--- src/rtl/pipe_ctrl_pkg.sv ---
// Shared definitions for the pipeline sequencer: FSM state encodings,
// reset/hold levels, stage indices and a small helper.
package pipe_ctrl_pkg;

  // Pipeline FSM states, 2-bit encoding.
  typedef enum logic [1:0] {
    PC_RUN     = 2'd0,
    PC_EXBUSY  = 2'd1,
    PC_BUSWAIT = 2'd2,
    PC_DRAIN   = 2'd3
  } pc_state_t;

  // Reset is asserted low; a stall/hold request is asserted high.
  localparam logic RST_ENABLE  = 1'b0;
  localparam logic HOLD_ENABLE = 1'b1;

  // Default width of jump and vector targets.
  localparam int DEF_ADDR_W = 32;

  // Stage indices for the per-stage control vectors.
  // The PC stage can only be stalled; the other two can also be flushed.
  localparam int STG_PC   = 0;
  localparam int STG_IFID = 1;
  localparam int STG_IDEX = 2;
  localparam int N_STG    = 3;

  // Interrupt drain counter width; holds DRAIN_CYC-1 for DRAIN_CYC in 1..15.
  localparam int DCNT_W = 4;

  // Hold request for every stage at once.
  function automatic logic [N_STG-1:0] stall_all();
    return {N_STG{HOLD_ENABLE}};
  endfunction

endpackage

--- src/rtl/sat_cnt.sv ---
// Saturating up-counter: advances once per enabled cycle and sticks at
// all-ones instead of wrapping. Clears on asynchronous active-low reset.
module sat_cnt
  import pipe_ctrl_pkg::*;
#(
  parameter int W = 16
) (
  input  logic         clk,
  input  logic         rst,
  input  logic         en,
  output logic [W-1:0] count
);

  logic [W-1:0] count_reg;
  logic [W-1:0] count_next;

  // Increment unless already at the saturation value.
  always_comb begin
    count_next = count_reg;
    if (en && !(&count_reg)) begin
      count_next = count_reg + W'(1);
    end
  end

  // Counter register.
  always_ff @(posedge clk or negedge rst) begin
    if (!rst) begin
      count_reg <= '0;
    end else begin
      count_reg <= count_next;
    end
  end

  assign count = count_reg;

endmodule

--- src/rtl/pipe_ctrl.sv ---
// Pipeline sequencer for the RV32I core. Turns hazard, jump, multi-cycle EX,
// bus-wait and interrupt events into stall/flush controls for the PC, IF/ID
// and ID/EX registers plus the PC redirect. All controls are combinational
// from the current state and inputs; only the state, the drain counter and
// the stall performance counter are registered.
module pipe_ctrl
  import pipe_ctrl_pkg::*;
#(
  parameter int ADDR_W    = DEF_ADDR_W,
  parameter int DRAIN_CYC = 2,
  parameter int CNT_W     = 16
) (
  input  logic              clk,
  input  logic              rst,
  input  logic              ld_use_i,
  input  logic              ex_jump_i,
  input  logic [ADDR_W-1:0] ex_jaddr_i,
  input  logic              ex_busy_i,
  input  logic              bus_wait_i,
  input  logic              irq_req_i,
  input  logic [ADDR_W-1:0] irq_vec_i,
  output logic              stall_pc_o,
  output logic              stall_ifid_o,
  output logic              stall_idex_o,
  output logic              flush_ifid_o,
  output logic              flush_idex_o,
  output logic              jump_o,
  output logic [ADDR_W-1:0] jaddr_o,
  output logic              irq_ack_o,
  output logic [CNT_W-1:0]  stall_cnt_o
);

  pc_state_t state_reg;
  pc_state_t state_next;

  logic [DCNT_W-1:0] drain_cnt_reg;
  logic [DCNT_W-1:0] drain_cnt_next;

  // Raw decode results before reset masking and flush-over-stall priority.
  logic [N_STG-1:0]  stall_raw;
  logic [N_STG-1:0]  flush_raw;
  logic              jump_raw;
  logic [ADDR_W-1:0] jaddr_raw;
  logic              ack_raw;
  logic              run_eval;

  // Final per-stage controls; the PC stage has no flush.
  logic [N_STG-1:0]  stall_v;
  logic [N_STG-1:1]  flush_v;

  logic rst_active;

  assign rst_active = (rst == RST_ENABLE);

  // Next-state and control decode. EXBUSY/BUSWAIT hold everything while
  // their condition persists and otherwise fall through to the RUN rules in
  // the same cycle, so a jump on a release cycle is not lost.
  always_comb begin
    state_next     = state_reg;
    drain_cnt_next = drain_cnt_reg;
    stall_raw      = '0;
    flush_raw      = '0;
    jump_raw       = 1'b0;
    jaddr_raw      = '0;
    ack_raw        = 1'b0;
    run_eval       = 1'b0;

    case (state_reg)
      PC_EXBUSY: begin
        if (ex_busy_i) begin
          stall_raw = stall_all();
        end else begin
          run_eval = 1'b1;
        end
      end

      PC_BUSWAIT: begin
        // ex_busy_i rising while the bus still waits keeps us here.
        if (bus_wait_i) begin
          stall_raw = stall_all();
        end else begin
          run_eval = 1'b1;
        end
      end

      PC_DRAIN: begin
        // Committed to the interrupt: jumps and load-use are ignored and a
        // dropped request no longer matters.
        flush_raw[STG_IFID] = 1'b1;
        flush_raw[STG_IDEX] = 1'b1;
        if (drain_cnt_reg == '0) begin
          jump_raw   = 1'b1;
          jaddr_raw  = irq_vec_i;
          ack_raw    = 1'b1;
          state_next = PC_RUN;
        end else begin
          stall_raw[STG_PC] = 1'b1;
          drain_cnt_next    = drain_cnt_reg - DCNT_W'(1);
        end
      end

      default: begin
        run_eval = 1'b1;
      end
    endcase

    if (run_eval) begin
      state_next = PC_RUN;
      if (ex_jump_i) begin
        // A resolved jump kills the younger instructions; busy/wait are moot.
        jump_raw            = 1'b1;
        jaddr_raw           = ex_jaddr_i;
        flush_raw[STG_IFID] = 1'b1;
        flush_raw[STG_IDEX] = 1'b1;
      end else if (ex_busy_i) begin
        stall_raw  = stall_all();
        state_next = PC_EXBUSY;
      end else if (bus_wait_i) begin
        stall_raw  = stall_all();
        state_next = PC_BUSWAIT;
      end else if (irq_req_i) begin
        flush_raw[STG_IFID] = 1'b1;
        flush_raw[STG_IDEX] = 1'b1;
        stall_raw[STG_PC]   = 1'b1;
        drain_cnt_next      = DCNT_W'(DRAIN_CYC - 1);
        state_next          = PC_DRAIN;
      end else if (ld_use_i) begin
        // Hold the front end one cycle and insert a single bubble into EX.
        stall_raw[STG_PC]   = 1'b1;
        stall_raw[STG_IFID] = 1'b1;
        flush_raw[STG_IDEX] = 1'b1;
      end
    end
  end

  // FSM state and drain counter registers.
  always_ff @(posedge clk or negedge rst) begin
    if (!rst) begin
      state_reg     <= PC_RUN;
      drain_cnt_reg <= '0;
    end else begin
      state_reg     <= state_next;
      drain_cnt_reg <= drain_cnt_next;
    end
  end

  // Per-stage resolution: flush beats stall, and reset forces every
  // flushable stage to its bubble while releasing all stalls.
  for (genvar gi = 0; gi < N_STG; gi++) begin : g_stage
    assign stall_v[gi] = !rst_active && stall_raw[gi] && !flush_raw[gi];
    if (gi != STG_PC) begin : g_flush
      assign flush_v[gi] = rst_active || flush_raw[gi];
    end
  end

  assign stall_pc_o   = stall_v[STG_PC];
  assign stall_ifid_o = stall_v[STG_IFID];
  assign stall_idex_o = stall_v[STG_IDEX];
  assign flush_ifid_o = flush_v[STG_IFID];
  assign flush_idex_o = flush_v[STG_IDEX];
  assign jump_o       = !rst_active && jump_raw;
  assign jaddr_o      = rst_active ? '0 : jaddr_raw;
  assign irq_ack_o    = !rst_active && ack_raw;

  // Performance counter of PC-stall cycles.
  sat_cnt #(
    .W (CNT_W)
  ) u_stall_cnt (
    .clk   (clk),
    .rst   (rst),
    .en    (stall_pc_o),
    .count (stall_cnt_o)
  );

endmodule

--- config.mk ---
export PLATFORM = ihp-sg13g2
export DESIGN_NAME = pipe_ctrl
export DESIGN_NICKNAME = d
export VERILOG_FILES = /design/src/rtl/pipe_ctrl_pkg.sv /design/src/rtl/sat_cnt.sv /design/src/rtl/pipe_ctrl.sv
export SDC_FILE = /design/constraint.sdc
export NUM_CORES = 1
export LEC_CHECK = 0
export BUFFER_PORTS_ARGS = -buffer_cell sg13g2_buf_2
export CORE_AREA = 18 18 122 94
export CTS_CLUSTER_DIAMETER = 150
export CTS_CLUSTER_SIZE = 6
export DETAILED_ROUTE_END_ITERATION = 8
export DIE_AREA = 0 0 140 112
export PLACE_DENSITY_LB_ADDON = 0.05
export SETUP_SLACK_MARGIN = 0.3
export SYNTH_ARGS = -nofsm -noshare
export SYNTH_HDL_FRONTEND = slang
export SYNTH_SLANG_ARGS = --single-unit
--- constraint.sdc ---
create_clock -name clk -period 1.3 [get_ports clk]
set_clock_uncertainty 0.15 [all_clocks]
set_input_delay 0.26 -clock clk [delete_from_list [all_inputs] [get_ports clk]]
set_output_delay 0.26 -clock clk [all_outputs]
set_load 0.005 [all_outputs]
==> results of run 1 <==
[metrics by stage]
stage               area (um2)  total power, uW  setup TNS [ps]  setup WS [ps]
floorplan                 2918             1383          -375.5         -12.47
global placement          4420             1712           -6435         -179.2
detailed placement        4442             1725           -7567         -198.7
CTS                       5031             2126          -13110         -287.7
global route              5449             2377          -22470         -454.7
finish                    5449             2261          -16510         -355.2
[worst max-delay path, cell delays in order, from the launching register on]
cell and delay, ps:
dfrbpq_2 220, nand2_2 60, nor3_2 100, buf_1 90, and3_1 130, buf_8 100, buf_16 70, buf_16 70
a22oi_1 70, inv_1 50, buf_2 80
[layer usage]
metal | track usage | part of all wire
Metal2 | 0.2358 | 0.61
Metal3 | 0.1164 | 0.37
Metal4 | 0 | 0.019
Metal5 | 0 | 0
[final cells by class]
cell class / instances / share of cell area
timing repair buffer: 231 / 0.4739
multi-input combinational: 136 / 0.2717
sequential: 22 / 0.1998
inverter: 38 / 0.03796
clock buffer: 6 / 0.01465
clock inverter: 2 / 0.001998
[power groups by stage]
| stage | clock network (uW) | registers, uW | logic [uW] |
|---|---|---|---|
| 2_1_floorplan | 0 | 1160 | 221 |
| 3_3_place_gp | 0 | 1140 | 572 |
| 3_5_place_dp | 0 | 1140 | 581 |
| 4_1_cts | 321 | 1130 | 677 |
| 5_1_grt | 352 | 1150 | 878 |
| 6_report | 315 | 1130 | 811 |
[final timing paths]
check / startpoint / end / slack, ps / cells after the start
min in group asynchronous: rst / state_reg[0] / 290 / 2
max in group asynchronous: rst / u_stall_cnt.count[6] / 390 / 3
hold / removal: u_stall_cnt.count[10] / u_stall_cnt.count[10] / 150 / 1
setup reg to reg: state_reg[1] / state_reg[1] / -350 / 17
setup / recovery: state_reg[1] / jaddr_o[10] / -360 / 10
hold reg to reg: u_stall_cnt.count[10] / u_stall_cnt.count[10] / 150 / 1
[cell usage after synthesis]
library cell,instances,share of area
nor3_1,5,0.016
nand2b_1,8,0.025
a21o_1,2,0.0089
a21oi_2,2,0.010
inv_1,38,0.073
nor4_1,3,0.011
dfrbpq_1,22,0.38
a22oi_1,35,0.13
nand2_1,9,0.023
xnor2_1,11,0.056
and2_2,2,0.0076
and2_1,7,0.022
and3_1,3,0.013
or2_1,2,0.0064
nand2_2,2,0.0076
mux2_1,1,0.0064
o21ai_1,7,0.022
nand3_1,8,0.025
and4_1,1,0.0051
nand3b_1,1,0.0045
buf_8,5,0.041
nor3_2,1,0.0057
xor2_1,1,0.0051
nor2_1,9,0.023
buf_1,3,0.0076
nand4_1,7,0.027
a21oi_1,7,0.022
nor4_2,1,0.0076
nor2b_2,1,0.0045
[kinds of logic (layout without fill, tap and decap cells)]
kind of cell,Yosys count,in the layout
xor gates and xnor gates,12,12
muxes,1,1
buffers and inverters,46,277
DFF,22,22
AOI/OAI and AO/OA,53,53
and+or+nand+nor,70,70
[timing repair]
item	4_1_cts	5_1_grt
endpoints found under the hold margin	0	0
setup buffers	39	7
gates resized for setup	30	39
pin swaps	29	31
endpoints found under the setup margin	65	67
==> results.md, run 1 <==
* Combinational power share at 0.359
* Vias after detailed routing at 2,210
* Drt wl/cell at 23.26 um
* Final Hold Viols at 0
* Multi-input logic area at 0.001481 mm2
* Sequential share of the synthesized area at 0.3783
* DRC at 0
* Most frequent cells in the layout: 142 x buf_2, 61 x buf_1, 40 x inv_1
* CP endpoint kind: output port
* H-tree levels at 2
* Grt ovf at 0
* Part of the power in registers at 0.502
* Final Util at 0.7317
* Simple-gate share of the synthesized area at 0.2356
* Routed wl Metal4 at 188 um
* Mapped Nets at 275
* Initial DRT Pass Iterations at 4
* Max_cap viols at 0
* Critical path class: reg2out
* Die Wd at 140 um
* Setup crit start kind: flip-flop
* Ant. Diodes at 0
* CTS clk-pin slew, worst paths at 50 ps
* Layout cell share with drive strength beyond 1 at 0.4667
* Tap cell count at 0
* Wl on Metal2 at 6192 um
* TritonCTS Buffers at 5
* Antenna Nets Post-Route at 0
* Post-synthesis compound-gate area fraction at 0.1970
* CTS tree: done
* DR vias/cell at 5.080
* Status: finished, violations left
* Commonest non-fill, non-tap cell in the layout: buf_2
* Initial core utilization at 0.3828
* CTS Hold Bufs at 0
* Cell variety after synth at 29
* Initial DRC Count at 157
* Pint at 1724 uW
* Overall Global Routing Usage at 0.08399
* Power share of the clock group at 0.139
* Sink count of the clock tree at 22
* Worst hold path class: reg2reg
* Leakage at 0.1808 uW
* Die Ht at 112 um
* Max reg flops at 16
* Post-route insts no fill at 435
* Ports at 126
* Gpl congestion at 0.5049
* Min cycle time layout at 1655 ps
* # setup viols final at 59
* Max-fanout violation count at 0
* Sw power at 536.3 uW
* PwrDens at 414.9 mW/mm2
* Final Cycle Share at 1.273
* Detailed-route wire length at 10,120 um
* Metal3 Routed Length at 3735 um
* Failing checks: setup timing
* Slew HR at 0.8946
* Die Area at 0.01568 mm2
* CTS Buffer Depth at 2
* Worst skew pair latency at 200 ps
* CP arrival at 1250 ps
* DP HPWL at 7833 um
* Largest family of logic cells by synthesized area: simple AND/OR/NAND/NOR gates
* Unrepaired setup endpoints after global routing: true
* Fin. max-slew vios at 0
* Area growth from synthesis to final layout at 91.15%
* Switching Fraction at 0.2372
* Number of synthesis warnings at 1
* Largest net degree at the start of global routing at 9
* Register Area at 0.001089 mm2
* Final worst slack at -355.2 ps
* Vias in the first global route at 2,228
* Max frequency at 604.2 MHz
* Worst Tran Pin Value at 264.3 ps
* Post-Synthesis Cells at 204
* First-pass GRT wire length at 14,710 um
* Initial antenna violation count at 0
* Clk root buf: buf_4
* Worst vdd ir at 6.728 mV
* Synth Cell Area at 0.002850 mm2
* Core area at 0.007446 mm2
* FP Rows at 19
* Cell count after placement at 381
* CP Max Fanout at 8
* Port Buf Inserts at 125
* Fillers at 353
* Mux share of post-synthesis cell area at 0.006368
* Xor/xnor share of the synthesized area at 0.06114
* Hold Slack at 146.5 ps
* Synth Area per Inst at 13.97 um2
* CP required at 890 ps
* Final nets at 505
* Yosys reg bits at 22
(Power assumes the default switching activity.)
==> inputs of run 2 (changes only) <==
- CORE_AREA: 18 18 122 94 -> 18 18 115 89
- DIE_AREA: 0 0 140 112 -> 0 0 133 107
- clock period: 1.3 -> 2.1 ns (I/O delays scaled with it)
==> run 2 against run 1 <==
  * The run now ends clean
  * Sequential share of layout area rose by 3.7 points
  * Non-clock buffer count decreased by 50
  * Register-to-register slack better by 590 ps
  * First-iteration DRC count is 4.5% lower
  * Clock-buffer cell count down 1
  * Wire length rose by 0.45%
  * Worst setup slack improved by 540 ps
  * Critical path type is now in2reg
  * Critical endpoint is now state_reg[1]
  * Largest cell class unchanged
==> results.md, run 2 (synthesis gave the netlist of run 1 again) <==
* Status: completed
* CP required at 2030 ps (+1140 ps)
* Cell count after placement at 338 (-11%)
* Port Buf Inserts at 125 (unchanged)
* Final Cycle Share at 0.9115
* Ports at 126 (unchanged)
* Initial antenna violation count at 0 (unchanged)
* CTS Hold Bufs at 0 (unchanged)
* CTS clk-pin slew, worst paths at 50 ps (about the same)
* Worst vdd ir at 2.409 mV (-64%)
* DP HPWL at 7585 um (-3.2%)
* Worst skew pair latency at 190 ps (about the same)
* Max_cap viols at 0 (unchanged)
* Crit path max-delay cell type: o21ai_1
* Area growth from synthesis to final layout at 60.34%
* Initial core utilization at 0.4342 (+0.05142)
* First-pass GRT wire length at 14,050 um (-4.5%)
* Final nets at 455 (-9.9%)
* Slowest Stage Delay on Critical Path at 140 ps (-80 ps)
* FP Rows at 18 (-1)
* CP Max Fanout at 3 (-5)
* Slew HR at 0.8846 (-0.009957)
* Unrepaired setup endpoints after global routing: true
* Max frequency at 522.4 MHz
* Initial DRC Count at 150 (-4.5%)
* Commonest non-fill, non-tap cell in the layout: buf_2
* CP Cell Sequence: buf_16 -> o21ai_1 -> nand2_2 -> buf_1 -> buf_1 -> buf_1 -> buf_1 -> buf_1 -> buf_1 -> buf_1 -> buf_1 -> buf_2 -> buf_2 -> buf_1 -> buf_1 -> buf_2 -> nor4_2 -> a21o_1
* Worst path top cell family by delay: buffers and inverters
* Vias in the first global route at 2,094 (-6.0%)
* Max reg flops at 16 (unchanged)
* Most frequent cells in the layout: 136 x buf_2, 40 x inv_1, 37 x buf_1
* Initial DRT Pass Iterations at 4 (unchanged)
* Multi-input logic area at 0.001452 mm2 (-2.0%)
* Core area at 0.006565 mm2 (-12%)
* Sink count of the clock tree at 22 (unchanged)
* Detailed-route wire length at 10,160 um (+0.45%)
* CTS Buffer Depth at 2 (unchanged)
* Drt wl/cell at 26.46 um (+14%)
* DRC at 0 (unchanged)
* CP endpoint kind: flip-flop
* Worst Tran Pin Value at 289.3 ps (+24.97 ps)
* CTS tree: done
* Largest net degree at the start of global routing at 9 (unchanged)
* H-tree levels at 2 (unchanged)
* # setup viols final at 0 (-100%)
* Vias after detailed routing at 2,189 (-0.95%)
* Tap cell count at 0 (unchanged)
* Max-fanout violation count at 0 (unchanged)
* Critical path class: in2reg
* Die Area at 0.01423 mm2 (-9.2%)
* Overall Global Routing Usage at 0.08995 (+0.005958)
* TritonCTS Buffers at 5 (unchanged)
* Final Hold Viols at 0 (unchanged)
* Grt ovf at 0 (unchanged)
* Fillers at 330 (-6.5%)
* Layout cell share with drive strength beyond 1 at 0.4297 (-0.03698)
* Fin. max-slew vios at 0 (unchanged)
* Setup TNS after final layout at 0 ps (+16,510 ps)
* Setup crit start kind: primary input
* Post-route insts no fill at 384 (-12%)
* Die Wd at 133 um (-5.0%)
* DR vias/cell at 5.701 (+12%)
* Register Area at 0.001081 mm2 (-0.67%)
* Min cycle time layout at 1914 ps
* Leakage at 0.1598 uW (-12%)
* Die Ht at 107 um (-4.5%)
* Ant. Diodes at 0 (unchanged)
* CP arrival at 1840 ps (+590 ps)
* PwrDens at 276.7 mW/mm2 (-33%)
* Worst hold path class: reg2reg
* Most common cell on crit path: buf_1
* Gpl congestion at 0.5459 (+8.1%)
* Clk root buf: buf_4
* Antenna Nets Post-Route at 0 (unchanged)
* Bufs and invs on worst path at 14 (+8)
## run 2: cell count changes in the layout (fill, tap and decap cells not counted), sizes merged
cell / change
buf: -51
## run 2: power by group
part           switching (uW)  total (uW)  internal (uW)
clock                    99.5         190           90.8
sequential               55.1         716            660
combinational             158         359            201
total                     312        1260            953
## run 2: worst paths after layout
path                            depth (start not counted)                  start               endpoint  slack, ps
worst max-delay path                                   18              ex_busy_i           state_reg[1]        190
worst min-delay path                                    1  u_stall_cnt.count[10]  u_stall_cnt.count[10]        140
worst max register to register                         17           state_reg[1]           state_reg[1]        240
worst min register to register                          1  u_stall_cnt.count[10]  u_stall_cnt.count[10]        140
max in group asynchronous                               3                    rst   u_stall_cnt.count[9]        970
min in group asynchronous                               1                    rst           state_reg[0]        300
## run 2: final cells by class
type,instances,share of cell area
inverter,38,0.04526
clock inverter,2,0.002382
multi-input combinational,136,0.3176
timing repair buffer,181,0.3823
clock buffer,5,0.01588
sequential,22,0.2366
## run 2: metrics by stage
stage / worst slack, ps / hold WS (ps) / area [um2] / utilization / total power, uW
2_1_floorplan: 426.3 / 128.0 / 2850 / - / 841.1
3_3_place_gp: 143.6 / 134.2 / 3972 / 0.6050 / 999.3
3_5_place_dp: 85.55 / 133.6 / 3972 / 0.6050 / 1001
4_1_cts: 304.2 / 146.2 / 4365 / 0.6650 / 1235
5_1_grt: 110.7 / 170.2 / 4570 / 0.6962 / 1327
6_report: 185.9 / 142.0 / 4570 / 0.6962 / 1265
## run 2: what timing repair did
action | 4_1_cts | 5_1_grt
pin swaps | 5 | 38
gates resized for setup | 24 | 14
endpoints found under the setup margin | 33 | 42
setup buffers | 23 | 16
## run 2: routing by layer
layer   global-route usage  routed length, um  share of wire  up-vias
Metal1                   -                  -              -     1085
Metal2              0.2145               4851           0.48     1021
Metal3              0.1521               4886           0.48       83
Metal4            0.002445                425          0.042        0
Metal5                   0                  0              0        -
==> inputs of run 3 (changes only) <==
- ABC_AREA: not set -> 1
- CORE_AREA: 18 18 115 89 -> 18 18 95 113
- DIE_AREA: 0 0 133 107 -> 0 0 113 131
==> run 3 against run 2 <==
  * Sequential share of layout area shrank 1.4 points
  * First-iteration DRC count shrank 33%
  * Non-clock buffer count is 3 higher
  * Design area grew 6.8%
  * Utilization up 0.87 points
  * Die area rose by 4.0%
  * Wire length is 11% lower
  * Critical path depth shrank 8
  * Global-route usage is 1.0 points lower
  * Largest power group unchanged
==> results.md, run 3 <==
* Final nets at 524 (+15%)
* Die Area at 0.01480 mm2 (+4.0%)
* DP HPWL at 7248 um (-4.5%)
* Switching Fraction at 0.2537 (+0.006905)
* First-pass GRT wire length at 12,850 um (-8.5%)
* Top Metal Used: Metal4
* # setup viols final at 0 (unchanged)
* Sw power at 329.0 uW (+5.4%)
* CTS Buffer Depth at 2 (unchanged)
* Final Util at 0.7049 (+0.008686)
* Die Wd at 113 um (-15%)
* Max_cap viols at 0 (unchanged)
* Max frequency at 572.9 MHz (+9.7%)
* CTS Hold Bufs at 0 (unchanged)
* Detailed-route wire length at 9058 um (-11%)
* FP Rows at 24 (+6)
* Routed wl Metal4 at 102 um (-76%)
* Max-fanout violation count at 0 (unchanged)
* Placement Cell Area at 0.004326 mm2 (+8.9%)
* TritonCTS Buffers at 5 (unchanged)
* Mapped Nets at 344 (+25%)
* Most frequent cells after synthesis: 75 x nand2_1, 56 x inv_1, 42 x o21ai_1
* Initial DRT Pass Iterations at 4 (unchanged)
* Commonest non-fill, non-tap cell in the layout: buf_2
* Crit path max-delay cell type: buf_2
* CP Cell Sequence: buf_8 -> inv_4 -> o21ai_1 -> inv_1 -> nand2_2 -> inv_2 -> nand2_2 -> buf_2 -> o21ai_1 -> buf_2
* Post-Synthesis Cells at 273 (+34%)
* Sink count of the clock tree at 22 (unchanged)
* Metal3 Routed Length at 4329 um (-11%)
* Status: completed
* Setup crit start kind: primary input
* Synth Cell Area at 0.003095 mm2 (+8.6%)
* CTS clk-pin slew, worst paths at 40 ps (about the same)
* Area growth from synthesis to final layout at 57.68%
* Leading area contributor after synthesis: dfrbpq_1
* CTS tree: done
* Unrepaired setup endpoints after global routing: true
* Vias after detailed routing at 2,122 (-3.1%)
* Grt ovf at 0 (unchanged)
* Sequential share of the synthesized area at 0.3482 (-0.03009)
* Antenna Nets Post-Route at 0 (unchanged)
* CP Max Fanout at 8 (+5)
* PwrDens at 265.7 mW/mm2 (-4.0%)
* Worst path top cell family by delay: buffers and inverters
* DRC at 0 (unchanged)
* CP endpoint kind: output port
* Worst vdd ir at 1.321 mV (-45%)
* Gpl congestion at 0.6160 (+13%)
* Post-route insts no fill at 453 (+18%)
* Post-synth top area share at 0.3482 (-0.03009)
* Bufs and invs on worst path at 6 (-8)
* Most frequent cells in the layout: 130 x buf_2, 67 x nand2_1, 56 x inv_1
* Layout cell share with drive strength beyond 1 at 0.3775 (-0.05220)
* Tap cell count at 0 (unchanged)
* DR vias/cell at 4.684 (-18%)
* Power share of the clock group at 0.140 (-0.011)
* Initial core utilization at 0.4471 (+0.01285)
* Max reg flops at 16 (unchanged)
* Port Buf Inserts at 125 (unchanged)
* Setup TNS after final layout at 0 ps (unchanged)
* CP required at 1530 ps (-500 ps)
* Core area at 0.006924 mm2 (+5.5%)
* Hold Slack at 150.2 ps (+8.295 ps)
* Clk root buf: buf_4
* Worst hold path class: reg2reg
* Worst skew pair latency at 190 ps (about the same)
* Min cycle time layout at 1745 ps (-168.8 ps)
* Part of the power in registers at 0.551 (-0.015)
* Slew HR at 0.9066 (+0.02193)
* Vias in the first global route at 2,098 (+0.19%)
* Pint at 967.7 uW (+1.6%)
* Largest net degree at the start of global routing at 9 (unchanged)
* Fin. max-slew vios at 0 (unchanged)
* CP arrival at 1180 ps (-660 ps)
* Final Hold Viols at 0 (unchanged)
* Cell count after placement at 411 (+22%)
* Final Cycle Share at 0.8311 (-0.08036)
* Worst Tran Pin Value at 234.3 ps (-54.98 ps)
* Cell area after layout at 0.004881 mm2 (+6.8%)
* Leakage at 0.1565 uW (-2.0%)
* Initial DRC Count at 100 (-33%)
* Die Ht at 131 um (+22%)
* Critical path class: in2out
* Combinational power share at 0.309 (+0.025)
* Drt wl/cell at 20.00 um (-24%)
* Slowest Stage Delay on Critical Path at 150 ps (about the same)
* Initial antenna violation count at 0 (unchanged)
* Synth Area per Inst at 11.34 um2 (-19%)
* Ports at 126 (unchanged)
* Ant. Diodes at 0 (unchanged)
* Area contributors post-synth: dfrbpq_1 35%, nand2_1 18%, o21ai_1 12%
* Wl on Metal2 at 4626 um (-4.6%)
* H-tree levels at 2 (unchanged)
* Yosys reg bits at 22 (unchanged)
* Cell variety after synth at 22 (-24%)
* Number of synthesis warnings at 1 (unchanged)
* Ys flop type: dfrbpq_1
* Overall Global Routing Usage at 0.07971 (-0.01024)
* Count leader, synth: nand2_1
[run 3: what timing repair did]
item | CTS | global route
pin swaps | 3 | 13
setup endpoints to repair | 35 | 49
resized for setup | 12 | 31
setup buffers | 3 | 32
[run 3: per-layer routing]
| layer | up-vias | track usage |
|---|---|---|
| Metal1 | 1221 | - |
| Metal2 | 873 | 0.1775 |
| Metal3 | 28 | 0.1438 |
| Metal4 | 0 | 0 |
| Metal5 | - | 0 |
[run 3: final cells by class]
type / count / area [um2]
Clock inverter: 2 / 10.89
Inverter: 56 / 312.1
Multi-Input combinational cell: 184 / 1647
Timing Repair Buffer: 184 / 1751
Fill cell: 385 / 2043
Sequential cell: 22 / 1087
Clock buffer: 5 / 72.58
[run 3: worst paths after layout]
check                                          start                     to  slack [ps]  cells after the start
worst max register to register  u_stall_cnt.count[0]  u_stall_cnt.count[13]         400                     12
worst max-delay path                      bus_wait_i             jaddr_o[6]         350                     10
worst min register to register      drain_cnt_reg[3]       drain_cnt_reg[3]         150                      1
max in group asynchronous                        rst   u_stall_cnt.count[4]         990                      3
worst min-delay path                drain_cnt_reg[3]       drain_cnt_reg[3]         150                      1
min in group asynchronous                        rst           state_reg[1]         510                      2
[run 3: stage by stage]
step	power (uW)	setup slack [ps]
final	1297	354.6
after global routing	1374	261.2
after CTS	1241	316.4
after detailed placement	1052	213.2
after global placement	1046	212.8
after floorplan	883.3	322.9
[run 3: cells by family after synthesis]
group                  Yosys count  share of synthesized area
AO/OA/AOI/OAI                   48                     0.1413
AND/OR/NAND/NOR                128                     0.3382
buffers and inverters           67                     0.1348
XOR/XNOR                         8                    0.03752
flip-flops                      22                     0.3482
[run 3: power groups by stage]
stage | Clock, uW | Combinational [uW] | Sequential, uW
2_1_floorplan | 0 | 182 | 701
4_1_cts | 184 | 349 | 708
3_5_place_dp | 0 | 340 | 713
6_report | 181 | 401 | 715
3_3_place_gp | 0 | 335 | 711
5_1_grt | 209 | 443 | 722
